--- src/rtl/console_pkg.sv ---
// Shared types and constants for the text console writer: FSM states,
// control character codes and default screen geometry.
package console_pkg;

  typedef enum logic [2:0] {
    IDLE,
    PUT,
    SET_ZERO,
    CLR_LINE,
    CLR_ALL
  } state_t;

  localparam logic [7:0] CH_BS    = 8'h08;
  localparam logic [7:0] CH_LF    = 8'h0A;
  localparam logic [7:0] CH_FF    = 8'h0C;
  localparam logic [7:0] CH_CR    = 8'h0D;
  localparam logic [7:0] CH_SPACE = 8'h20;
  localparam logic [7:0] CH_TILDE = 8'h7E;

  localparam int DEF_COLS   = 70;
  localparam int DEF_ROWS   = 30;
  localparam int DEF_STRIDE = 128;
  localparam int DEF_BASE   = 4;

  localparam int ADDR_W = 20;
  localparam int ROW_W  = 5;
  localparam int COL_W  = 7;

  function automatic logic is_printable(input logic [7:0] c);
    return (c >= CH_SPACE) && (c <= CH_TILDE);
  endfunction

endpackage

--- src/rtl/console_addr.sv ---
// Maps a logical (row, col) plus the scroll offset onto a video memory
// address; the ring wrap is a single compare-and-subtract.
module console_addr
  import console_pkg::*;
#(
  parameter int ROWS   = DEF_ROWS,
  parameter int STRIDE = DEF_STRIDE,
  parameter int BASE   = DEF_BASE
) (
  input  logic [ROW_W-1:0]  row,
  input  logic [ROW_W-1:0]  zero,
  input  logic [COL_W-1:0]  col,
  output logic [ADDR_W-1:0] addr
);

  localparam logic [ROW_W:0] ROWS_W = (ROW_W + 1)'(ROWS);

  logic [ROW_W:0]   sum;
  logic [ROW_W:0]   wrapped;
  logic [ROW_W-1:0] prow;

  // Both operands are below ROWS, so one subtraction is enough to wrap.
  always_comb begin
    sum     = {1'b0, row} + {1'b0, zero};
    wrapped = (sum >= ROWS_W) ? (sum - ROWS_W) : sum;
    prow    = wrapped[ROW_W-1:0];
    addr    = ADDR_W'(BASE) + ADDR_W'(prow) * ADDR_W'(STRIDE) + ADDR_W'(col);
  end

endmodule

--- src/rtl/vmem_console_writer.sv ---
// Character stream to text video memory writer: cursor tracking, control
// codes, hardware scrolling through the scroll register and screen clear.
module vmem_console_writer
  import console_pkg::*;
#(
  parameter int COLS   = DEF_COLS,
  parameter int ROWS   = DEF_ROWS,
  parameter int STRIDE = DEF_STRIDE,
  parameter int BASE   = DEF_BASE
) (
  input  logic              wrclk,
  input  logic              rst,
  input  logic [7:0]        char_in,
  input  logic              char_valid,
  output logic              char_ready,
  output logic [ADDR_W-1:0] wraddr,
  output logic [7:0]        datain,
  output logic              we,
  output logic [ROW_W-1:0]  cur_row,
  output logic [COL_W-1:0]  cur_col
);

  localparam logic [ROW_W-1:0] LAST_ROW = ROW_W'(ROWS - 1);
  localparam logic [ROW_W-1:0] ROWS_R   = ROW_W'(ROWS);
  localparam logic [COL_W-1:0] LAST_COL = COL_W'(COLS - 1);

  state_t            state_q, state_d;
  logic [ROW_W-1:0]  row_q, row_d;
  logic [COL_W-1:0]  col_q, col_d;
  logic [ROW_W-1:0]  zero_q, zero_d;
  logic [ROW_W-1:0]  cnt_row_q, cnt_row_d;
  logic [COL_W-1:0]  cnt_col_q, cnt_col_d;
  logic              pre_q, pre_d;
  logic              scroll_q, scroll_d;
  logic              we_q, we_d;
  logic              ready_q, ready_d;
  logic [ADDR_W-1:0] addr_q, addr_d;
  logic [7:0]        data_q, data_d;

  logic [ROW_W-1:0]  zero_inc;
  logic [ROW_W-1:0]  all_row;
  logic [COL_W-1:0]  bs_col, line_col, all_col;
  logic [ADDR_W-1:0] cur_addr, bs_addr, line_addr, all_addr;
  logic              accept;

  assign accept   = char_valid && ready_q;
  assign zero_inc = (zero_q == LAST_ROW) ? '0 : zero_q + 1'b1;
  assign bs_col   = col_q - 1'b1;
  assign line_col = (state_q == CLR_LINE) ? cnt_col_q + 1'b1 : '0;

  // pre_q marks a clear that has not yet issued its first cell.
  assign all_col = (pre_q || cnt_col_q == LAST_COL) ? '0 : cnt_col_q + 1'b1;
  assign all_row = pre_q ? '0 :
                   (cnt_col_q == LAST_COL) ? cnt_row_q + 1'b1 : cnt_row_q;

  console_addr #(.ROWS(ROWS), .STRIDE(STRIDE), .BASE(BASE)) u_cur (
    .row(row_q), .zero(zero_q), .col(col_q), .addr(cur_addr)
  );

  console_addr #(.ROWS(ROWS), .STRIDE(STRIDE), .BASE(BASE)) u_bs (
    .row(row_q), .zero(zero_q), .col(bs_col), .addr(bs_addr)
  );

  // The line scrolled in is the bottom logical row under the new offset.
  console_addr #(.ROWS(ROWS), .STRIDE(STRIDE), .BASE(BASE)) u_line (
    .row(LAST_ROW), .zero(zero_q), .col(line_col), .addr(line_addr)
  );

  console_addr #(.ROWS(ROWS), .STRIDE(STRIDE), .BASE(BASE)) u_all (
    .row(all_row), .zero('0), .col(all_col), .addr(all_addr)
  );

  always_comb begin
    state_d   = state_q;
    row_d     = row_q;
    col_d     = col_q;
    zero_d    = zero_q;
    cnt_row_d = cnt_row_q;
    cnt_col_d = cnt_col_q;
    pre_d     = pre_q;
    scroll_d  = scroll_q;
    we_d      = 1'b0;
    addr_d    = addr_q;
    data_d    = data_q;

    unique case (state_q)
      IDLE: begin
        if (accept) begin
          if (is_printable(char_in)) begin
            we_d    = 1'b1;
            addr_d  = cur_addr;
            data_d  = char_in;
            state_d = PUT;
            if (col_q == LAST_COL) begin
              col_d = '0;
              if (row_q != LAST_ROW) row_d = row_q + 1'b1;
              else                   scroll_d = 1'b1;
            end else begin
              col_d = col_q + 1'b1;
            end
          end else begin
            unique case (char_in)
              CH_LF: begin
                col_d = '0;
                if (row_q != LAST_ROW) begin
                  row_d   = row_q + 1'b1;
                  state_d = PUT;
                end else begin
                  we_d    = 1'b1;
                  addr_d  = '0;
                  data_d  = 8'(zero_inc);
                  zero_d  = zero_inc;
                  state_d = SET_ZERO;
                end
              end
              CH_CR: col_d = '0;
              CH_BS: begin
                if (col_q != '0) begin
                  col_d   = bs_col;
                  we_d    = 1'b1;
                  addr_d  = bs_addr;
                  data_d  = CH_SPACE;
                  state_d = PUT;
                end
              end
              CH_FF: begin
                pre_d   = 1'b1;
                state_d = CLR_ALL;
              end
              default: ;
            endcase
          end
        end
      end

      PUT: begin
        if (scroll_q) begin
          scroll_d = 1'b0;
          we_d     = 1'b1;
          addr_d   = '0;
          data_d   = 8'(zero_inc);
          zero_d   = zero_inc;
          state_d  = SET_ZERO;
        end else begin
          state_d = IDLE;
        end
      end

      SET_ZERO: begin
        cnt_col_d = '0;
        we_d      = 1'b1;
        addr_d    = line_addr;
        data_d    = CH_SPACE;
        state_d   = CLR_LINE;
      end

      CLR_LINE: begin
        if (cnt_col_q == LAST_COL) begin
          state_d = IDLE;
        end else begin
          cnt_col_d = line_col;
          we_d      = 1'b1;
          addr_d    = line_addr;
          data_d    = CH_SPACE;
        end
      end

      CLR_ALL: begin
        if (!pre_q && cnt_row_q == ROWS_R) begin
          state_d = IDLE;
        end else begin
          pre_d     = 1'b0;
          cnt_row_d = all_row;
          cnt_col_d = all_col;
          we_d      = 1'b1;
          // Row counter reaching ROWS means every cell is blank: reset the scroll register.
          if (all_row == ROWS_R) begin
            addr_d = '0;
            data_d = 8'h00;
            zero_d = '0;
            row_d  = '0;
            col_d  = '0;
          end else begin
            addr_d = all_addr;
            data_d = CH_SPACE;
          end
        end
      end

      default: state_d = IDLE;
    endcase

    ready_d = (state_d == IDLE);
  end

  always_ff @(posedge wrclk) begin
    if (rst) begin
      state_q   <= CLR_ALL;
      pre_q     <= 1'b1;
      scroll_q  <= 1'b0;
      row_q     <= '0;
      col_q     <= '0;
      zero_q    <= '0;
      cnt_row_q <= '0;
      cnt_col_q <= '0;
      we_q      <= 1'b0;
      ready_q   <= 1'b0;
      addr_q    <= '0;
      data_q    <= '0;
    end else begin
      state_q   <= state_d;
      pre_q     <= pre_d;
      scroll_q  <= scroll_d;
      row_q     <= row_d;
      col_q     <= col_d;
      zero_q    <= zero_d;
      cnt_row_q <= cnt_row_d;
      cnt_col_q <= cnt_col_d;
      we_q      <= we_d;
      ready_q   <= ready_d;
      addr_q    <= addr_d;
      data_q    <= data_d;
    end
  end

  assign char_ready = ready_q;
  assign we         = we_q;
  assign wraddr     = addr_q;
  assign datain     = data_q;
  assign cur_row    = row_q;
  assign cur_col    = col_q;

endmodule

--- config.mk ---
export PLATFORM = ihp-sg13g2
export DESIGN_NAME = vmem_console_writer
export DESIGN_NICKNAME = d
export VERILOG_FILES = /design/src/rtl/console_pkg.sv /design/src/rtl/console_addr.sv /design/src/rtl/vmem_console_writer.sv
export SDC_FILE = /design/constraint.sdc
export NUM_CORES = 1
export LEC_CHECK = 0
export ABC_AREA = 1
export BUFFER_PORTS_ARGS = -buffer_cell sg13g2_buf_2
export CAP_MARGIN = 20
export CORE_ASPECT_RATIO = 1.25
export CORE_MARGIN = 17
export CORE_UTILIZATION = 55
export CTS_BUF_LIST = sg13g2_buf_8
export CTS_CLUSTER_SIZE = 5
export DETAILED_ROUTE_END_ITERATION = 8
export PLACE_DENSITY = 0.86
export SLEW_MARGIN = 5
export SYNTH_ARGS = -nofsm -noshare
export SYNTH_HDL_FRONTEND = slang
export SYNTH_HIERARCHICAL = 1
export SYNTH_SLANG_ARGS = --single-unit
export TNS_END_PERCENT = 1
--- constraint.sdc ---
create_clock -name wrclk -period 1.9 [get_ports wrclk]
set_clock_uncertainty 0.05 [all_clocks]
set_input_delay 0.095 -clock wrclk [delete_from_list [all_inputs] [get_ports wrclk]]
set_output_delay 0.095 -clock wrclk [all_outputs]
set_load 0.02 [all_outputs]
==> reports/results.ini, run 1 <==
[sta]
setup_viol = 22
max_clock_freq_mhz = 488
tightest_slew_ns = 0.356
relSlewSlack_pct = 85.8
period_share_pct = 108
drv_fanout = 1
slew_viol_final = 0
hold_slack_ns = 0.0428
timing.final.ws_setup_ns = -0.148
hold_viol = 0
rsz0062_at_grt = true
fin_crit_ns = 2.05

[grt]
grt_pass1_vias = 5938
grt_max_degree = 17
gr-usage-all-layers_pct = 10.2
grt_overflow = 0
grt_pass1_wl_mm = 35.9
grt_antenna_before_repair = 0

[power_and_ir_drop]
p_leak_nw = 419
irDropWorstVdd_mv = 10.4
p_total_w = 0.00307
powerDensity_nw_per_um2 = 235

[clocking]
cts-buffers-inserted = 17
clock_latency_ns = 0.23
cts.sinks = 63
htree_levels = 4
clk_pin_slew_worst_paths_ns = 0.03
clock_path_buffers = 2
cts-root-buf = buf_8
cts_tree = built

[yosys]
synth_area_sq_um = 10600
syn_avg_cell_area_sq_um = 11.5
seq_area_frac_synth_pct = 29.0
syn_inst = 925
yosysWarnings = 7
ys_types = 31
ys_ff_latch = 63

[layout]
layout-drive-gt1-share_pct = 15.0
area_growth_pct = 22.7
stdcell_count = 1185
diodes = 0
stdcell_area_sq_um = 13100
nNetsFinal = 1197

[worst_setup_path]
cpMostUsedCell = nand2_2
arrival_ns = 2.11
cp_max_fo = 4
r2r-start = cnt_col_q[2]$_SDFFE_PP0P_
slowest_stage = dfrbpq_1
crit_path_end_kind = flip-flop
reg2reg_depth = 22
required_ns = 1.96
critPathTopFamily = simple AND/OR/NAND/NOR gates
crit_buf_inv = 4
rrSetupSlack_ns = -0.15
critPathKind = flip-flop to flip-flop
crit_path_start_kind = flip-flop
crit_path_max_incr_delay_ns = 0.18
path_cells = buf_2 > nand2_2 > nor2_2 > nand4_1 > buf_1 > nand2_1 > nor2b_2 > xor2_1 > xnor2_1 > inv_2 > nand2_2 > nor2_2 > nand2_2 > nand2_2 > nand2_2 > nand4_1 > buf_2 > nand2_2 > nand2_1 > nand2_2 > a21oi_2 > a21oi_2
reg2reg_to = wraddr[10]$_SDFFE_PP0P_

[place]
preCtsSetupSlack_ns = -0.0683
place_area_sq_um = 12300
port_buffers = 51
dpl.cell_count = 1137
place_hpwl_mm = 17.9
gp_congestion = 0.503

[routing]
dr.pass1.iters = 5
antenna_left = 0
totalWireLength_mm = 23.1
wl_per_cell_um = 19.5
first_iter_violations = 499
drc = 0
num_vias = 6667
vias_per_cell = 5.63

[outcome]
violations = max-fanout violations, negative setup slack
outcome = finished, violations left

[job]
maxCapViolCount = 0

[floorplanning]
start_util_pct = 56.9
taps = 0
ios = 53
core_area_sq_um = 18700
die_area_sq_um = 30000
rows = 40
die_x_um = 158
die_h_um = 190

[hold_path]
min_to = datain[6]$_SDFFE_PP0P_
hp-class = input port to flip-flop
hp-start = char_in[6]
hold_path_depth = 3

[cells in the mapped netlist, drive strengths merged]
cell type,instances,share of area (%)
tiehi,1,0.068
nand2,213,15
o21ai,73,6.2
xor2,29,4.0
a21oi,84,7.4
nor2,101,7.3
buf,66,5.3
xnor2,31,4.2
nand2b,22,1.9
nor3,18,2.0
nor2b,34,3.0
a21o,1,0.12
nor4,3,0.31
tielo,5,0.34
nand4,17,1.7
inv,86,4.4
a221oi,3,0.41
nand3,45,3.8
nand3b,4,0.48
dfrbpq,63,29
and2,1,0.085
a22oi,25,2.5
[logic make-up after synthesis]
| kind of cell | share of synthesized area (%) |
|---|---|
| buf+inv | 9.71 |
| flops | 29.0 |
| other cells | 0.409 |
| xor+xnor | 8.18 |
| simple gates | 36.1 |
| compound gates | 16.7 |
[routing by layer]
| metal | routed length, um | global-route usage (%) | up-vias | part of all wire (%) |
|---|---|---|---|---|
| Metal5 | 81 | 0 | - | 0.35 |
| Metal4 | 1820 | 0.590 | 14 | 7.9 |
| Metal3 | 9260 | 14.4 | 341 | 40 |
| Metal2 | 12000 | 27.7 | 2869 | 52 |
| Metal1 | - | - | 3443 | - |
[registers in the layout, summed over array words and instances, names as in the netlist]
register / count
wraddr: 20
cur_row: 5
cnt_row_q: 5
pre_q: 1
scroll_q: 1
zero_q: 5
state_q: 3
datain: 7
cnt_col_q: 7
cur_col: 7
char_ready: 1
we: 1
[power breakdown]
part	internal, W	switching [W]	total [W]
combinational	0.0000694	0.000135	0.000204
clock	0.000651	0.000389	0.00104
sequential	0.00181	0.00000863	0.00182
[worst max path at each step]
stage	startpoint	endpoint	slack [ns]	cells after the start
CTS	cnt_col_q[2]$_SDFFE_PP0P_	wraddr[10]$_SDFFE_PP0P_	-0.04	21
global route	cnt_col_q[2]$_SDFFE_PP0P_	wraddr[11]$_SDFFE_PP0P_	-0.27	22
global placement	cnt_col_q[2]$_SDFFE_PP0P_	wraddr[10]$_SDFFE_PP0P_	-0.005	21
finish	cnt_col_q[2]$_SDFFE_PP0P_	wraddr[10]$_SDFFE_PP0P_	-0.15	22
floorplan	cnt_col_q[0]$_SDFFE_PP0P_	wraddr[12]$_SDFFE_PP0P_	-0.07	21
detailed placement	cnt_col_q[0]$_SDFFE_PP0P_	wraddr[10]$_SDFFE_PP0P_	-0.07	22
[through the flow]
step / TNS (ns) / utilization (%)
final: -1.35 / 69.8
after floorplan: -0.137 / -
after detailed placement: -0.251 / 65.7
after global routing: -5.37 / 69.8
after CTS: -0.0947 / 68.5
after global placement: -0.00854 / 65.7
[worst reg2reg max path, stage delays in order (launching register included)]
cell	delay, ns
dfrbpq_1	0.18
buf_2	0.09
nand2_2	0.05
nor2_2	0.08
nand4_1	0.14
buf_1	0.10
nand2_1	0.04
nor2b_2	0.11
xor2_1	0.16
xnor2_1	0.13
inv_2	0.05
nand2_2	0.05
nor2_2	0.07
nand2_2	0.06
nand2_2	0.04
nand2_2	0.07
nand4_1	0.07
buf_2	0.10
nand2_2	0.04
nand2_1	0.04
nand2_2	0.05
a21oi_2	0.07
a21oi_2	0.07
[cell type report]
type                            instances  area, sq um
Clock buffer                           17          401
Clock inverter                          1         5.44
Fill cell                             957         5660
Inverter                               86          488
Multi-Input combinational cell        704         6610
Sequential cell                        63         3090
Tie cell                              112          813
Timing Repair Buffer                  202         1650
[timing repair]
item                                    CTS  global route
endpoints found under the hold margin     0             0
pin swaps                                14            32
hold buffers                              0             0
setup buffers                            13            21
endpoints found under the setup margin    6            36
resized for setup                        10            28
[layout by cell type, fill, tap and decap left out]
| cell | Yosys | final |
|---|---|---|
| a21oi_2 | 4 | 6 |
| nor4_1 | 3 | 2 |
| inv_1 | 83 | 78 |
| and2_1 | 1 | 1 |
| inv_4 | 0 | 1 |
| buf_2 | 6 | 59 |
| a22oi_1 | 25 | 25 |
| a21oi_1 | 80 | 78 |
| nor2_2 | 11 | 21 |
| nor2b_1 | 31 | 28 |
| dfrbpq_2 | 0 | 4 |
| tielo | 5 | 41 |
| o21ai_1 | 73 | 73 |
| nand3_1 | 45 | 45 |
| nor4_2 | 0 | 1 |
| buf_4 | 3 | 2 |
| nand2_1 | 185 | 173 |
| nor3_1 | 11 | 9 |
| buf_8 | 3 | 21 |
| nand2b_1 | 22 | 22 |
| tiehi | 1 | 71 |
| dfrbpq_1 | 63 | 59 |
| nor3_2 | 7 | 9 |
| buf_1 | 54 | 137 |
| xnor2_1 | 31 | 31 |
| nand2_2 | 28 | 40 |
| a21o_1 | 1 | 1 |
| inv_2 | 3 | 8 |
| nor2_1 | 90 | 80 |
| a221oi_1 | 3 | 3 |
| nand4_1 | 17 | 17 |
| nor2b_2 | 3 | 6 |
| nand3b_1 | 4 | 4 |
| xor2_1 | 29 | 29 |
Note: power is estimated with default switching activity, not from simulation.
==> run 2: changes to the inputs <==
CORE_MARGIN = 18   (was 17)
==> run 2 against run 1 <==
The flow still finishes with violations (max-fanout violations, negative setup slack). Hold slack better by 0.0015 ns. Fmax up 0.52%. Via count down 3.6%. Final area down 0.82%. Critical path depth down 1. Critical endpoint unchanged. Largest cell class unchanged.
==> reports/results.ini, run 2 (synthesis results as in run 1) <==
[clocking]
cts.sinks = 63  ; unchanged
cts_hold_buf = 0  ; unchanged
clock_latency_ns = 0.23  ; about the same
htree_levels = 4  ; unchanged
cts_tree = built  ; unchanged
cts-root-buf = buf_8  ; unchanged
cts-buffers-inserted = 17  ; unchanged
clk_pin_slew_worst_paths_ns = 0.03  ; about the same
clock_path_buffers = 2  ; unchanged

[hold_path]
min_to = zero_q[1]$_SDFFE_PP0P_  ; was datain[6]$_SDFFE_PP0P_
hp-start = rst  ; was char_in[6]
hp-class = input port to flip-flop  ; unchanged
hold_path_depth = 2  ; was 3

[layout]
multi_input_area_sq_um = 6570  ; was 6610 sq um
fillers = 1003  ; was 957
most-common-layout-cells = 177 x nand2_1, 132 x buf_1, 86 x nor2_1  ; was 173 x nand2_1, 137 x buf_1, 80 x nor2_1
register_area_sq_um = 3090  ; unchanged
area_growth_pct = 21.7  ; was 22.7%
nNetsFinal = 1192  ; was 1,197
stdcell_area_sq_um = 13000  ; was 13,100 sq um
diodes = 0  ; unchanged
largest_register_ffs = 20  ; unchanged
layout-drive-gt1-share_pct = 13.9  ; was 15.0%
final_common_cell = nand2_1  ; unchanged

[power_and_ir_drop]
p_switching_w = 0.000518  ; was 0.000532 W
p_total_w = 0.00305  ; was 0.00307 W
clkPwrFrac_pct = 33.6  ; was 33.9%
p_comb_share_pct = 6.7  ; about the same
switching_share_pct = 17.0  ; was 17.4%
powerDensity_nw_per_um2 = 236  ; was 235 nW/um^2
p_leak_nw = 416  ; was 419 nW
pwr-share-seq_pct = 59.7  ; was 59.4%
irDropWorstVdd_mv = 5.63  ; was 10.4 mV
intPower_w = 0.00253  ; about the same

[grt]
grt_antenna_before_repair = 0  ; unchanged
gr-usage-all-layers_pct = 10.1  ; was 10.2%
grt_max_degree = 17  ; unchanged
grt_pass1_vias = 5962  ; was 5,938
grt_pass1_wl_mm = 36.1  ; was 35.9 mm
grt_overflow = 0  ; unchanged

[worst_setup_path]
critPathKind = flip-flop to flip-flop  ; unchanged
reg2reg_to = wraddr[10]$_SDFFE_PP0P_  ; unchanged
cp_max_fo = 3  ; was 4
reg2reg_depth = 21  ; was 22
crit_path_start_kind = flip-flop  ; unchanged
arrival_ns = 2.09  ; was 2.11 ns
crit_path_end_kind = flip-flop  ; unchanged
rrSetupSlack_ns = -0.14  ; was -0.15 ns
r2r-start = cnt_col_q[4]$_SDFFE_PP0P_  ; was cnt_col_q[2]$_SDFFE_PP0P_
required_ns = 1.95  ; was 1.96 ns

[outcome]
violations = max-fanout violations, negative setup slack  ; unchanged
outcome = finished, violations left  ; unchanged

[routing]
drc = 0  ; unchanged
dr.pass1.iters = 5  ; unchanged
num_vias = 6430  ; was 6,667
wl_per_cell_um = 19.1  ; was 19.5 um
antenna_left = 0  ; unchanged
totalWireLength_mm = 22.6  ; was 23.1 mm
first_iter_violations = 460  ; was 499
vias_per_cell = 5.45  ; was 5.63

[place]
gp_congestion = 0.499  ; was 0.503
place_hpwl_mm = 18.6  ; was 17.9 mm
place_area_sq_um = 12400  ; was 12,300 sq um
port_buffers = 51  ; unchanged

[job]
maxCapViolCount = 0  ; unchanged

[sta]
fin_crit_ns = 2.04  ; was 2.05 ns
slew_viol_final = 0  ; unchanged
relSlewSlack_pct = 86.9  ; was 85.8%
tightest_slew_ns = 0.329  ; was 0.356 ns
rsz0062_at_grt = true  ; unchanged
period_share_pct = 107  ; was 108%
max_clock_freq_mhz = 491  ; was 488 MHz
timing.final.ws_setup_ns = -0.138  ; was -0.148 ns
setup_viol = 5  ; was 22
drv_fanout = 1  ; unchanged
hold_viol = 0  ; unchanged
fin_setup_tns_ns = -0.590  ; was -1.35 ns

[floorplanning]
taps = 0  ; unchanged
die_x_um = 160  ; was 158 um
die_h_um = 192  ; was 190 um
ios = 53  ; unchanged
start_util_pct = 56.9  ; unchanged
core_area_sq_um = 18700  ; unchanged
die_area_sq_um = 30700  ; was 30,000 sq um
rows = 40  ; unchanged

==> run 2: power by group through the flow <==
stage,Clock (W),Sequential (W),Combinational [W]
floorplan,0,0.00184,0.000136
global placement,0,0.00184,0.000189
detailed placement,0,0.00184,0.000192
CTS,0.00105,0.00182,0.000195
global route,0.00110,0.00182,0.000229
finish,0.00103,0.00182,0.000204
==> run 2: worst max-delay path: stages (launching register included) <==
cell      delay (ns)
dfrbpq_2        0.19
nor2_1          0.06
nand2_1         0.07
nor3_2          0.11
nand3_1         0.12
buf_1           0.10
nand2_1         0.03
nand3_1         0.10
inv_1           0.07
xor2_1          0.16
xnor2_1         0.12
nor2_2          0.09
nand2_2         0.06
nand2_2         0.04
nand2_2         0.06
nand4_1         0.06
buf_2           0.10
nand2_1         0.06
nand2_1         0.05
nand2_2         0.05
a21oi_2         0.07
a21oi_1         0.06
==> run 2: final cells by class <==
cell class                      instances  area share [%]
Sequential cell                        63            23.9
Tie cell                              112            6.27
Inverter                               86            3.72
Clock buffer                           17            3.09
Multi-Input combinational cell        704            50.7
Timing Repair Buffer                  197            12.3
Clock inverter                          1          0.0420
==> run 2: how the worst max path moves through the flow <==
stage                                   start                       to  slack, ns
floorplan           cnt_col_q[0]$_SDFFE_PP0P_  wraddr[12]$_SDFFE_PP0P_      -0.07
CTS                 cnt_col_q[0]$_SDFFE_PP0P_  wraddr[10]$_SDFFE_PP0P_      -0.06
global placement    cnt_col_q[0]$_SDFFE_PP0P_  wraddr[10]$_SDFFE_PP0P_      -0.03
global route        cnt_col_q[2]$_SDFFE_PP0P_  wraddr[10]$_SDFFE_PP0P_      -0.34
finish              cnt_col_q[4]$_SDFFE_PP0P_  wraddr[10]$_SDFFE_PP0P_      -0.14
detailed placement  cnt_col_q[0]$_SDFFE_PP0P_  wraddr[11]$_SDFFE_PP0P_      -0.16
==> run 2: per-layer routing <==
| metal | vias to the layer above | wire length, um | GRT usage, % |
|---|---|---|---|
| Metal4 | 2 | 1370 | 0.344 |
| Metal2 | 2743 | 12100 | 27.2 |
| Metal1 | 3438 | - | - |
| Metal5 | - | 4 | 0 |
| Metal3 | 247 | 9060 | 14.4 |
==> run 2: metrics by stage <==
stage / setup WS (ns) / hold WS [ns] / instances / utilization [%]
4_1_cts: -0.0641 / 0.0397 / 1175 / 68.7
5_1_grt: -0.341 / 0.0282 / 1180 / 69.2
2_1_floorplan: -0.0692 / 0.158 / 1031 / -
6_report: -0.138 / 0.0442 / 1180 / 69.2
3_3_place_gp: -0.0314 / 0.236 / 1150 / 66.1
3_5_place_dp: -0.158 / 0.241 / 1150 / 66.1
==> run 2: timing repair <==
action | 4_1_cts | 5_1_grt
setup buffers | 7 | 5
hold endpoints to repair | 0 | 0
pin swaps | 11 | 14
resized for setup | 8 | 15
endpoints found under the setup margin | 5 | 24
==> run 3: changes to the inputs <==
CORE_UTILIZATION = 50   (was 55)
PLACE_DENSITY = 0.76   (was 0.86)
==> run 3 against run 2 <==
Critical path depth up 1. Hold slack lost 0.00096 ns. Sequential share of layout area is 0.052 points lower. Utilization down 6.4 points. Fmax shrank 0.87%. Critical path type unchanged. Combinational power is essentially flat. Via count fell by 0.86%. Global-route usage shrank 0.61 points. Largest cell class unchanged. The flow still finishes with violations (max-fanout violations, negative setup slack). Routed wire length increased by 1.2%. Worst setup slack worse by 0.018 ns.
==> reports/results.ini, run 3 (synthesis results as in run 1) <==
[grt]
grt_overflow = 0  ; unchanged
grt_pass1_vias = 6076  ; was 5,962
grt_pass1_wl_mm = 36.6  ; was 36.1 mm
grt_antenna_before_repair = 0  ; unchanged
grt_max_degree = 17  ; unchanged
gr-usage-all-layers_pct = 9.45  ; was 10.1%

[layout]
diodes = 0  ; unchanged
nNetsFinal = 1199  ; was 1,192
layout-drive-gt1-share_pct = 13.3  ; was 13.9%
stdcell_count = 1187  ; was 1,180
area_growth_pct = 21.7  ; about the same
largest_register_ffs = 20  ; unchanged
final_common_cell = nand2_1  ; unchanged
fin_util_pct = 62.8  ; was 69.2%
most-common-layout-cells = 179 x nand2_1, 136 x buf_1, 87 x nor2_1  ; was 177 x nand2_1, 132 x buf_1, 86 x nor2_1
fillers = 1201  ; was 1,003

[floorplanning]
ios = 53  ; unchanged
taps = 0  ; unchanged
rows = 42  ; was 40
die_h_um = 199  ; was 192 um
core_area_sq_um = 20700  ; was 18,700 sq um
die_x_um = 167  ; was 160 um
die_area_sq_um = 33200  ; was 30,700 sq um
start_util_pct = 51.6  ; was 56.9%

[hold_path]
hp-class = input port to flip-flop  ; unchanged
hp-start = rst  ; unchanged
min_to = state_q[0]$_SDFF_PP0_  ; was zero_q[1]$_SDFFE_PP0P_
hold_path_depth = 2  ; unchanged

[worst_setup_path]
cpMostUsedCell = nand2_2
crit_buf_inv = 4  ; was 3
required_ns = 1.95  ; about the same
path_cells = buf_2 > nand2_2 > nor2_2 > nand3_1 > nand2_1 > nand3_1 > inv_1 > nor2_1 > nand2b_1 > xnor2_1 > inv_1 > nand2_2 > nor2_2 > nand2_2 > nand2_2 > nand2_2 > buf_2 > nand3_1 > nor2b_2 > nand2_2 > a21oi_2 > nand2b_1  ; was nor2_1 > nand2_1 > nor3_2 > nand3_1 > buf_1 > nand2_1 > nand3_1 > inv_1 > xor2_1 > xnor2_1 > nor2_2 > nand2_2 > nand2_2 > nand2_2 > nand4_1 > buf_2 > nand2_1 > nand2_1 > nand2_2 > a21oi_2 > a21oi_1
crit_path_end_kind = flip-flop  ; unchanged
crit_path_start_kind = flip-flop  ; unchanged
crit_path_max_incr_delay_ns = 0.20  ; was 0.19 ns
rrSetupSlack_ns = -0.16  ; was -0.14 ns
reg2reg_depth = 22  ; was 21
arrival_ns = 2.11  ; was 2.09 ns
crit_cells = 22  ; was 21
cp_max_fo = 3  ; unchanged
critPathKind = flip-flop to flip-flop  ; unchanged
critPathTopFamily = simple AND/OR/NAND/NOR gates  ; unchanged
reg2reg_to = wraddr[8]$_SDFFE_PP0P_  ; was wraddr[10]$_SDFFE_PP0P_
slowest_stage = dfrbpq_2  ; unchanged
r2r-start = cnt_col_q[0]$_SDFFE_PP0P_  ; was cnt_col_q[4]$_SDFFE_PP0P_
startpoint = cnt_col_q[0]$_SDFFE_PP0P_  ; was cnt_col_q[4]$_SDFFE_PP0P_

[routing]
antenna_left = 0  ; unchanged
drc = 0  ; unchanged
totalWireLength_mm = 22.9  ; was 22.6 mm
dr.pass1.iters = 5  ; unchanged
first_iter_violations = 377  ; was 460
wl_per_cell_um = 19.3  ; was 19.1 um
vias_per_cell = 5.37  ; was 5.45
num_vias = 6375  ; was 6,430

[power_and_ir_drop]
powerDensity_nw_per_um2 = 237  ; was 236 nW/um^2
irDropWorstVdd_mv = 7.44  ; was 5.63 mV
p_total_w = 0.00307  ; was 0.00305 W
p_leak_nw = 528  ; was 416 nW

[job]
maxCapViolCount = 0  ; unchanged

[clocking]
clock_latency_ns = 0.23  ; about the same
cts_hold_buf = 0  ; unchanged
clk_pin_slew_worst_paths_ns = 0.03  ; about the same
cts_tree = built  ; unchanged
cts-root-buf = buf_8  ; unchanged
cts-buffers-inserted = 17  ; unchanged
htree_levels = 4  ; unchanged
cts.sinks = 63  ; unchanged
clock_path_buffers = 2  ; unchanged

[place]
preCtsSetupSlack_ns = -0.171  ; was -0.158 ns
dpl.cell_count = 1158  ; was 1,150
port_buffers = 51  ; unchanged
gp_congestion = 0.501  ; was 0.499
place_hpwl_mm = 18.6  ; about the same

[sta]
relSlewSlack_pct = 86.0  ; was 86.9%
timing.final.ws_setup_ns = -0.155  ; was -0.138 ns
rsz0062_at_grt = true  ; unchanged
slew_viol_final = 0  ; unchanged
setup_viol = 5  ; unchanged
drv_fanout = 1  ; unchanged
hold_viol = 0  ; unchanged
fin_setup_tns_ns = -0.645  ; was -0.590 ns
tightest_slew_ns = 0.350  ; was 0.329 ns
max_clock_freq_mhz = 487  ; was 491 MHz
period_share_pct = 108  ; was 107%
fin_crit_ns = 2.06  ; was 2.04 ns

[outcome]
violations = max-fanout violations, negative setup slack  ; unchanged
outcome = finished, violations left  ; unchanged

-- run 3: cell types whose count changed in the layout (fill, tap and decap cells not counted), sizes merged --
cell  before  now
buf      214  221
-- run 3: layout make-up --
type	instances	area, sq um	area share [%]
multi-input combinational	704	6530	50.4
tie	112	813	6.27
inverter	86	484	3.74
clock buffer	17	401	3.09
sequential	63	3090	23.8
clock inverter	1	5.44	0.0420
timing repair buffer	204	1640	12.6
-- run 3: per-stage QoR --
step                area (sq um)  hold WS (ns)
floorplan                  11400         0.158
global placement           12400         0.229
detailed placement         12400         0.232
CTS                        12900        0.0215
global route               13000        0.0240
finish                     13000        0.0433
-- run 3: worst max-delay path by stage --
stage	endpoint
after floorplan	wraddr[12]$_SDFFE_PP0P_
after CTS	wraddr[8]$_SDFFE_PP0P_
final	wraddr[8]$_SDFFE_PP0P_
after global routing	wraddr[10]$_SDFFE_PP0P_
after detailed placement	wraddr[8]$_SDFFE_PP0P_
after global placement	wraddr[11]$_SDFFE_PP0P_
-- run 3: report_power, final --
group | internal [W] | switching, W
Clock | 0.000651 | 0.000401
Combinational | 0.0000679 | 0.000133
Sequential | 0.00181 | 0.00000827
Total | 0.00253 | 0.000542
-- run 3: worst register-to-register path, stage by stage, from the launching register on --
cell      delay, ns
dfrbpq_2       0.20
buf_2          0.09
nand2_2        0.05
nor2_2         0.08
nand3_1        0.13
nand2_1        0.06
nand3_1        0.12
inv_1          0.07
nor2_1         0.06
nand2b_1       0.10
xnor2_1        0.11
inv_1          0.06
nand2_2        0.06
nor2_2         0.07
nand2_2        0.06
nand2_2        0.04
nand2_2        0.06
buf_2          0.09
nand3_1        0.06
nor2b_2        0.13
nand2_2        0.05
a21oi_2        0.06
nand2b_1       0.07
-- run 3: metal layers --
metal	wire length [um]	global-route usage, %	vias to the layer above	share of wire, %
Metal1	-	-	3448	-
Metal2	12300	25.0	2746	54
Metal3	9550	14.1	179	42
Metal4	1010	0.0837	2	4.4
Metal5	1	0	-	0.0044
-- run 3: what timing repair did --
action | CTS | global route
endpoints found under the hold margin | 0 | 0
pin swaps | 9 | 10
resized for setup | 6 | 13
setup buffers | 3 | 8
endpoints found under the setup margin | 5 | 23
